<file path="config.mk">
export PLATFORM = asap7
export DESIGN_NAME = registrador_controle
export DESIGN_NICKNAME = d
export VERILOG_FILES = /design/src/rtl/registrador_controle.sv
export SDC_FILE = /design/constraint.sdc
export NUM_CORES = 1
export LEC_CHECK = 0
export BUFFER_PORTS_ARGS = -buffer_cell BUFx4_ASAP7_75t_R
export CAP_MARGIN = 20
export CORE_MARGIN = 1
export CORE_UTILIZATION = 30
export CORNER = BC
export CTS_BUF_LIST = BUFx8_ASAP7_75t_R
export CTS_CLUSTER_DIAMETER = 40
export CTS_CLUSTER_SIZE = 28
export DETAILED_ROUTE_END_ITERATION = 8
export PLACE_DENSITY = 0.64
export SETUP_SLACK_MARGIN = 5.0
export SLEW_MARGIN = 15
export SYNTH_ARGS = -nofsm -noshare
export SYNTH_HDL_FRONTEND = slang
export SYNTH_SLANG_ARGS = --single-unit
</file>
<file path="constraint.sdc">
# times in ps, capacitances in fF
create_clock -name clk -period 200 [get_ports clk]
set_input_delay 10 -clock clk [delete_from_list [all_inputs] [get_ports clk]]
set_output_delay 10 -clock clk [all_outputs]
set_load 2 [all_outputs]
</file>
<file path="src/rtl/registrador_controle.sv">
// Control FSM for a 16-bit universal shift register: parallel load, then n_shifts serial shifts.
// Optional 16-bit circular rotate (forward direction only) enabled by defining REGISTRADOR_ROTATE_EN.
module registrador_controle (
    input  logic       clk,
    input  logic       rst,
    input  logic       start,
    input  logic       dir,
    input  logic       rot,
    input  logic [4:0] n_shifts,
    input  logic       serial_in,
    input  logic       saida_ultimoflip,
    input  logic       saida_primeiroflip,
    output logic       ch0,
    output logic       ch1,
    output logic       d,
    output logic       busy,
    output logic       done,
    output logic       bit_out,
    output logic       bit_valid,
    output logic [4:0] cnt
);

    localparam int unsigned CNT_W = 5;
    localparam logic [CNT_W-1:0] MAX_SHIFTS = CNT_W'(16);

    localparam logic [1:0] MODE_HOLD = 2'b00;
    localparam logic [1:0] MODE_FWD  = 2'b01;
    localparam logic [1:0] MODE_REV  = 2'b10;
    localparam logic [1:0] MODE_LOAD = 2'b11;

    typedef enum logic [1:0] {
        IDLE  = 2'd0,
        LOAD  = 2'd1,
        SHIFT = 2'd2,
        FIN   = 2'd3
    } state_t;

    state_t           state;
    logic             dir_q;
    logic [1:0]       mode_q;
    logic [CNT_W-1:0] n_clamped;

    assign n_clamped = (n_shifts > MAX_SHIFTS) ? MAX_SHIFTS : n_shifts;
    assign ch1       = mode_q[1];
    assign ch0       = mode_q[0];

`ifdef REGISTRADOR_ROTATE_EN
    logic rot_q;
`endif

    // Sequencer; every output is registered alongside the state it belongs to
    always_ff @(posedge clk) begin
        if (rst) begin
            state     <= IDLE;
            dir_q     <= 1'b0;
            cnt       <= '0;
            mode_q    <= MODE_HOLD;
            busy      <= 1'b0;
            done      <= 1'b0;
            bit_valid <= 1'b0;
`ifdef REGISTRADOR_ROTATE_EN
            rot_q     <= 1'b0;
`endif
        end else begin
            case (state)
                IDLE: begin
                    mode_q    <= MODE_HOLD;
                    busy      <= 1'b0;
                    done      <= 1'b0;
                    bit_valid <= 1'b0;
                    if (start) begin
                        state  <= LOAD;
                        dir_q  <= dir;
                        cnt    <= n_clamped;
                        mode_q <= MODE_LOAD;
                        busy   <= 1'b1;
`ifdef REGISTRADOR_ROTATE_EN
                        rot_q  <= rot;
`endif
                    end
                end
                LOAD: begin
                    if (cnt != '0) begin
                        state     <= SHIFT;
                        mode_q    <= dir_q ? MODE_REV : MODE_FWD;
                        busy      <= 1'b1;
                        done      <= 1'b0;
                        bit_valid <= 1'b1;
                    end else begin
                        state     <= FIN;
                        mode_q    <= MODE_HOLD;
                        busy      <= 1'b0;
                        done      <= 1'b1;
                        bit_valid <= 1'b0;
                    end
                end
                SHIFT: begin
                    cnt <= cnt - CNT_W'(1);
                    // Last shift: leave with cnt already at zero
                    if (cnt == CNT_W'(1)) begin
                        state     <= FIN;
                        mode_q    <= MODE_HOLD;
                        busy      <= 1'b0;
                        done      <= 1'b1;
                        bit_valid <= 1'b0;
                    end
                end
                FIN: begin
                    state     <= IDLE;
                    cnt       <= '0;
                    mode_q    <= MODE_HOLD;
                    busy      <= 1'b0;
                    done      <= 1'b0;
                    bit_valid <= 1'b0;
                end
                default: begin
                    state     <= IDLE;
                    cnt       <= '0;
                    mode_q    <= MODE_HOLD;
                    busy      <= 1'b0;
                    done      <= 1'b0;
                    bit_valid <= 1'b0;
                end
            endcase
        end
    end

    // Bit leaving the register: q15 on forward shift, q0 on reverse
    assign bit_out = (state == SHIFT) ? (dir_q ? saida_primeiroflip : saida_ultimoflip) : 1'b0;

`ifdef REGISTRADOR_ROTATE_EN
    assign d = (state == SHIFT && rot_q && !dir_q) ? saida_ultimoflip : serial_in;
`else
    logic unused_rot;
    assign unused_rot = rot;
    assign d          = serial_in;
`endif

endmodule

</file>
==> results of run 1 <==
==> power by group <==
part / internal (W) / total [W] / switching [W]
clock network: 0.0000689 / 0.000104 / 0.0000347
registers: 0.000119 / 0.000135 / 0.0000159
logic: 0.0000628 / 0.000115 / 0.0000520
total: 0.000250 / 0.000353 / 0.000103
==> kinds of logic after synthesis <==
group           Yosys count  share of synthesized area
compound gates           23                      0.256
xor+xnor                  1                     0.0154
buf+inv                  22                      0.124
flops                    13                      0.363
simple gates             28                      0.242
==> metal layers <==
layer / vias up / share of wire / track usage
M1: 340 / - / -
M2: 414 / 0.40 / 0.0886
M3: 33 / 0.45 / 0.0750
M4: 15 / 0.12 / 0.0289
M5: 0 / 0.035 / 0.0100
M6: 0 / 0 / 0
M7: - / 0 / 0
==> final cells by class <==
cell class	instances	area (um2)	area share
multi-input cells	52	5.35	0.382
flip-flops and latches	13	3.79	0.271
repair buffers	23	2.29	0.163
well taps	42	1.22	0.0874
inverters	17	0.787	0.0562
clock buffers	3	0.525	0.0375
clock inverters	1	0.0437	0.00312
==> critical path, stage by stage, from the launching register on <==
cell	delay, ps
DFFHQNx1	52
INVx2	15
AND2x2	28
AND2x2	20
BUFx4	19
==> flip-flops by register name, indices dropped and copies added, names as in the netlist <==
signal,flops
cnt,5
mode_q,2
state,2
bit_valid,1
busy,1
dir_q,1
done,1
==> synthesized netlist by cell type <==
cell type / number / share of area
XNOR2x2: 1 / 0.015
AOI21x1: 2 / 0.022
AND3x1: 3 / 0.025
AND5x1: 2 / 0.022
INVx3: 1 / 0.0070
AO21x2: 1 / 0.0098
AND3x2: 1 / 0.0098
OA21x2: 2 / 0.020
AO221x1: 2 / 0.028
BUFx2: 3 / 0.021
OAI21x1: 1 / 0.011
OA211x2: 1 / 0.011
BUFx6f: 2 / 0.028
OR2x2: 2 / 0.017
OR3x1: 3 / 0.025
AND2x2: 7 / 0.059
NOR2x1: 2 / 0.017
INVx1: 15 / 0.063
OA33x2: 1 / 0.014
INVx2: 1 / 0.0056
OAI22x1: 1 / 0.014
AO32x2: 2 / 0.025
AO32x1: 4 / 0.045
AO21x1: 5 / 0.042
DFFHQNx1: 13 / 0.36
NAND2x1: 8 / 0.067
AOI22x1: 1 / 0.014
==> metrics by stage <==
step / worst slack (ps) / cell area (um2)
floorplan: 48.9 / 10.4
global placement: 34.8 / 13.3
detailed placement: 33.7 / 13.3
CTS: 22.5 / 14.0
global route: 18.6 / 14.0
finish: 22.6 / 14.0
==> how the worst min path moves through the flow <==
stage,slack (ps),depth (start not counted),from,end
finish,5,3,rst,state[0]$_SDFFE_PP0P_
global route,5,3,rst,state[0]$_SDFFE_PP0P_
CTS,4,3,rst,state[0]$_SDFFE_PP0P_
detailed placement,20,0,serial_in,d
global placement,20,0,serial_in,d
floorplan,16,1,dir,dir_q$_SDFFE_PP0P_
==> impl_metrics.yaml, run 1 <==
critical_path:
  cp.required_ps: 190
  timing.rr.start: "cnt[0]$_SDFFE_PP0P_"
  critPathCapture: "bit_out"
  cp-end-kind: "output pin"
  crit_path_max_fanout: 9
  r2r_end: "cnt[3]$_SDFFE_PP0P_"
  cp-start-kind: "flop"
  critPathKind: "flop to output pin"
  worstPathArrival_ps: 167
  startpoint: "state[1]$_SDFFE_PP0P_"
  worstRegToRegCells: 4
  reg2reg_slack_ps: 38
place:
  portBuffers: 21
  dp.final_hpwl_um: 158
  dp_cells: 145
  place.gp.congestion: 0.474
sta:
  setup_viol: 0
  max_slew_margin: 0.832
  hold_viol_final: 0
  period_minus_slack_ps: 177
  final.setup.tns_ps: 0
  fmax_mhz: 5640
  grt_setup_unrepaired: "false"
  holdWs_ps: 4.69
  drv_slew: 0
  tightest_slew_ps: 53.7
  finClkSkew_ps: 1.05
  finalCritPeriodShare: 0.887
logic_synthesis:
  synth_cell_types: 27
  synth.avg_cell_area_um2: 0.120
  synth_nets: 100
  syn_area_um2: 10.4
  synthCells: 87
  yosys_warnings: 1
  ys_ff_latch: 13
  ys_seq_area_frac: 0.363
cts:
  cts_max_level: 1
  cts_tree: "built"
  cts-resized-gates: 0
  cts.sinks: 13
  numCtsBuffers: 3
  postCtsHoldBufs: 2
  clock_latency_ps: 33
  cts_setup_buffers: 0
  cts_root_buffer: "BUFx8"
  clk_path_buf_depth: 2
  path_clk_slew_ps: 9
floorplanning:
  pin_count: 25
  die-area_um2: 62.4
  rows: 21
  initial_utilization: 0.316
  coreArea_um2: 33.1
  fp.dieH_um: 7.90
  die_x_um: 7.90
detailed_routing:
  drt_first_pass_iters: 2
  wl_m3_um: 89
  viasPerCell: 5.31
  vias: 802
  routedWlPerCell_um: 1.32
  wl_m4_um: 24
  drt-m2-wl_um: 79
  drt-initial-drc-count: 42
  ant_nets: 0
  route.detailed.drc: 0
  routed_wl_um: 199
grt:
  grt_pass1_wl_um: 314
  grt_max_degree: 10
  grt_pass1_vias: 743
  overflow: 0
  track_usage: 0.0410
power:
  pwr_density_cell_nw_per_um2: 25200
  ir_drop_v: 0.0117
  p_leak_nw: 8.48
  p_total_w: 0.000353
cells_and_area:
  fin_nets: 123
  final_cell_mix: "BUFx4, INVx1, DFFHQNx1, NAND2x1, AND2x2"
  fillers: 183
  diodes: 0
  finalNonFillerCells: 151
  layout_commonest_cell: "BUFx4"
  final_util: 0.424
  drive_gt1_frac: 0.422
  areaGrowthSynthToFinish_pct: 34.2
outcome:
  status: "completed"
run:
  drv_cap: 0
hold_path:
  hp-class: "primary input to flop"
Note: power is estimated with default switching activity, not from simulation.
==> run 2: changes to the inputs <==
HOLD_SLACK_MARGIN = 6.0   (was unset)
==> impl_metrics.yaml, run 2 (synthesis results as in run 1) <==
detailed_routing:
  route.detailed.drc: 0
  wl_m4_um: 25
  drt-m2-wl_um: 79
  drt-initial-drc-count: 34
  viasPerCell: 5.29
  vias: 804
  wl_m3_um: 89
  drt_first_pass_iters: 2
  routedWlPerCell_um: 1.32
  ant_nets: 0
  routed_wl_um: 201
critical_path:
  crit_path_max_fanout: 9
  cp-end-kind: "output pin"
  critPathTopFamily: "flip-flops"
  crit_slowest_cell: "DFFHQNx1"
  worstPathArrival_ps: 168
  crit_chain: "INVx2 > AND2x2 > AND2x2 > BUFx4"
  max_stage_delay_ps: 53
  critPathKind: "flop to output pin"
  cp.buffers_inverters: 2
  cp.required_ps: 190
  cp-start-kind: "flop"
  crit_top_cell: "AND2x2"
grt:
  overflow: 0
  grt_max_degree: 10
  grt_pass1_wl_um: 315
  track_usage: 0.0412
  grt_pass1_vias: 748
sta:
  finClkSkew_ps: 1.11
  grt_setup_unrepaired: "false"
  hold_viol_final: 0
  layout_setup_ws_ps: 21.9
  final.setup.tns_ps: 0
  holdWs_ps: 8.60
  setup_viol: 0
  period_minus_slack_ps: 178
  tightest_slew_ps: 53.6
  fmax_mhz: 5620
  max_slew_margin: 0.833
  drv_slew: 0
  finalCritPeriodShare: 0.890
place:
  pre_cts_ws_ps: 33.7
  dp.final_hpwl_um: 158
  place.gp.congestion: 0.474
  portBuffers: 21
  dpl-instance-area_um2: 13.3
cells_and_area:
  final_cell_mix: "BUFx4, INVx1, DFFHQNx1, NAND2x1, AND2x2"
  diodes: 0
  fin_nets: 124
  areaGrowthSynthToFinish_pct: 34.9
  design_area_um2: 14.1
  top_regs: "cnt (5), mode_q (2), state (2)"
  drive_gt1_frac: 0.427
  largest-register: "cnt"
  layout_commonest_cell: "BUFx4"
  fillers: 184
  largest_reg_flops: 5
cts:
  clock_latency_ps: 33
  cts.sinks: 13
  cts_root_buffer: "BUFx8"
  path_clk_slew_ps: 9
  clk_path_buf_depth: 2
  cts-resized-gates: 0
  cts_max_level: 1
  cts_tree: "built"
  numCtsBuffers: 3
run:
  drv_cap: 0
floorplanning:
  pin_count: 25
  coreArea_um2: 33.1
  die_x_um: 7.90
  die-area_um2: 62.4
  fp.dieH_um: 7.90
  rows: 21
  initial_utilization: 0.316
hold_path:
  hp-class: "primary input to flop"
power:
  ir_drop_v: 0.0117
  p_leak_nw: 8.52
  p_total_w: 0.000354
  pwr_density_cell_nw_per_um2: 25100
outcome:
  status: "completed"
run 2: cell count changes in the layout (fill, tap and decap cells not counted), sizes merged:
| cell | delta |
|---|---|
| BUF | +1 |
run 2: layout make-up:
| class | instances | area, um2 | area share |
|---|---|---|---|
| Multi-Input combinational cell | 52 | 5.35 | 0.380 |
| Inverter | 17 | 0.787 | 0.0559 |
| Timing Repair Buffer | 24 | 2.36 | 0.168 |
| Tap cell | 42 | 1.22 | 0.0870 |
| Clock buffer | 3 | 0.525 | 0.0373 |
| Clock inverter | 1 | 0.0437 | 0.00311 |
| Sequential cell | 13 | 3.79 | 0.269 |
run 2: timing repair:
action                                 4_1_cts  5_1_grt
endpoints found under the hold margin        2        0
hold buffers                                 3        0
setup buffers                                0        0
run 2: metrics by stage:
step,util,std cells
finish,0.426,152
floorplan,-,87
global placement,0.402,145
CTS,0.426,152
detailed placement,0.402,145
global route,0.426,152
run 2: per-layer routing:
metal | part of all wire | track usage
M2 | 0.39 | 0.0886
M4 | 0.12 | 0.0289
M5 | 0.030 | 0.0100
M6 | 0 | 0
M7 | 0 | 0
M3 | 0.44 | 0.0761
run 2: worst register-to-register path, stage by stage (launching register included):
cell and delay, ps:
DFFHQNx1 57, AND3x2 33, AND3x1 24, AO32x1 20, AO32x2 21
run 2: where the power goes:
| part | switching [W] | leakage [nW] | internal [W] |
|---|---|---|---|
| Clock | 0.0000351 | 0.473 | 0.0000689 |
| Sequential | 0.0000159 | 2.11 | 0.000119 |
| Combinational | 0.0000521 | 5.94 | 0.0000631 |
run 2: final timing paths:
check                        startpoint                  end  slack (ps)  cells after the start
hold / removal              n_shifts[2]  cnt[2]$_SDFFE_PP0P_           9                      3
setup / recovery  state[1]$_SDFFE_PP0P_              bit_out          22                      4
hold reg to reg       busy$_SDFFE_PP0P_    busy$_SDFFE_PP0P_          35                      1
setup reg to reg    cnt[0]$_SDFFE_PP0P_  cnt[3]$_SDFFE_PP0P_          38                      4
==> run 3: changes to the inputs <==
BUFFER_PORTS_ARGS = -buffer_cell BUFx2_ASAP7_75t_R   (was -buffer_cell BUFx4_ASAP7_75t_R)
PLACE_DENSITY = unset   (was 0.64)
==> impl_metrics.yaml, run 3 (synthesis results as in run 1) <==
floorplanning:
  die_x_um: 7.90
  die-area_um2: 62.4
  fp.dieH_um: 7.90
  initial_utilization: 0.316
  rows: 21
  pin_count: 25
  coreArea_um2: 33.1
detailed_routing:
  routedWlPerCell_um: 1.33
  route.detailed.drc: 0
  drt-m2-wl_um: 85
  drt-initial-drc-count: 22
  routed_wl_um: 209
  wl_m4_um: 25
  vias: 856
  wl_m3_um: 92
  drt_first_pass_iters: 2
  viasPerCell: 5.45
  ant_nets: 0
cts:
  clock_latency_ps: 33
  cts_root_buffer: "BUFx8"
  cts.sinks: 13
  clk_path_buf_depth: 2
  path_clk_slew_ps: 9
  cts_tree: "built"
  numCtsBuffers: 3
  cts_max_level: 1
  cts-resized-gates: 0
sta:
  drv_slew: 0
  max_slew_margin: 0.828
  period_minus_slack_ps: 173
  final.setup.tns_ps: 0
  setup_viol: 0
  hold_viol_final: 0
  finClkSkew_ps: 0.862
  finalCritPeriodShare: 0.867
  fmax_mhz: 5770
  grt_setup_unrepaired: "false"
  tightest_slew_ps: 54.9
cells_and_area:
  largest_reg_flops: 5
  fin_nets: 129
  final_cell_mix: "BUFx2, INVx1, DFFHQNx1, NAND2x1, AND2x2"
  drive_gt1_frac: 0.452
  layout_commonest_cell: "BUFx2"
  design_area_um2: 13.8
  diodes: 0
  top_regs: "cnt (5), mode_q (2), state (2)"
  multi_input_area_um2: 5.35
  largest-register: "cnt"
  areaGrowthSynthToFinish_pct: 32.5
  regArea_um2: 3.79
  fillers: 200
power:
  intPower_w: 0.000243
  p_clk_frac: 0.301
  p_sw_w: 0.000105
  p_sw_frac: 0.301
  p_seq_frac: 0.387
  pwr_density_cell_nw_per_um2: 25200
  comb_power_share: 0.311
  p_total_w: 0.000348
  ir_drop_v: 0.0119
  p_leak_nw: 8.06
critical_path:
  cp.buffers_inverters: 2
  cp.required_ps: 190
  crit_top_cell: "AND2x2"
  critPathKind: "flop to output pin"
  worstPathArrival_ps: 163
  cp-end-kind: "output pin"
  crit_slowest_cell: "DFFHQNx1"
  critPathTopFamily: "flip-flops"
  crit_path_max_fanout: 9
  crit_chain: "INVx2 > AND2x2 > AND2x2 > BUFx2"
  max_stage_delay_ps: 53
  cp-start-kind: "flop"
grt:
  track_usage: 0.0440
  grt_max_degree: 10
  grt_pass1_vias: 830
  grt_pass1_wl_um: 339
  overflow: 0
outcome:
  status: "completed"
hold_path:
  hp-class: "primary input to flop"
place:
  dp.final_hpwl_um: 160
  dpl-instance-area_um2: 12.7
  place.gp.congestion: 0.480
  portBuffers: 21
run:
  drv_cap: 0
==> run 3: changes by cell type in the layout (fill, tap and decap cells not counted) <==
cell   delta
BUFx4    -21
BUFx2    +26
==> run 3: routing by layer <==
metal,GRT usage,share of wire,vias up
M7,0,0,-
M6,0,0,0
M5,0.0107,0.029,0
M4,0.0296,0.12,15
M3,0.0819,0.44,53
M2,0.0951,0.41,436
M1,-,-,352
==> run 3: path summary, 6_finish.rpt <==
| kind | endpoint | slack [ps] | start | cells past startpoint |
|---|---|---|---|---|
| setup reg to reg | cnt[3]$_SDFFE_PP0P_ | 37 | cnt[0]$_SDFFE_PP0P_ | 4 |
| hold reg to reg | busy$_SDFFE_PP0P_ | 35 | busy$_SDFFE_PP0P_ | 1 |
| setup / recovery | bit_out | 27 | state[1]$_SDFFE_PP0P_ | 4 |
| hold / removal | cnt[3]$_SDFFE_PP0P_ | 9 | n_shifts[3] | 3 |
==> run 3: area by class of cell <==
type                       count  area share
tap                           42      0.0885
multi-input combinational     52       0.387
timing repair buffer          29       0.153
clock buffer                   3      0.0379
inverter                      17      0.0569
clock inverter                 1     0.00316
sequential                    13       0.274
==> run 3: stage by stage <==
stage	setup slack [ps]	utilization	cells	hold WS, ps
after detailed placement	34.3	0.384	145	20.0
final	26.6	0.418	157	9.37
after global routing	21.0	0.418	157	9.07
after CTS	26.8	0.418	157	9.04
after floorplan	48.9	-	87	15.6
after global placement	34.7	0.384	145	20.0
==> run 3: power by group through the flow <==
stage	registers [W]	clock network (W)	logic, W
6_report	0.000135	0.000105	0.000108
3_5_place_dp	0.000137	0	0.000105
5_1_grt	0.000136	0.000111	0.000113
2_1_floorplan	0.000131	0	0.0000954
4_1_cts	0.000135	0.000106	0.000109
3_3_place_gp	0.000137	0	0.000105
==> run 3: worst register-to-register path: cells and delay by family, from the launching register on <==
family          cells  stage delay [ps]
compound gates      2               41
flops               1               57
simple gates        2               56
==> run 3: repair_timing <==
item	CTS	global route
setup buffers	0	0
hold buffers	8	0
hold endpoints to repair	6	0
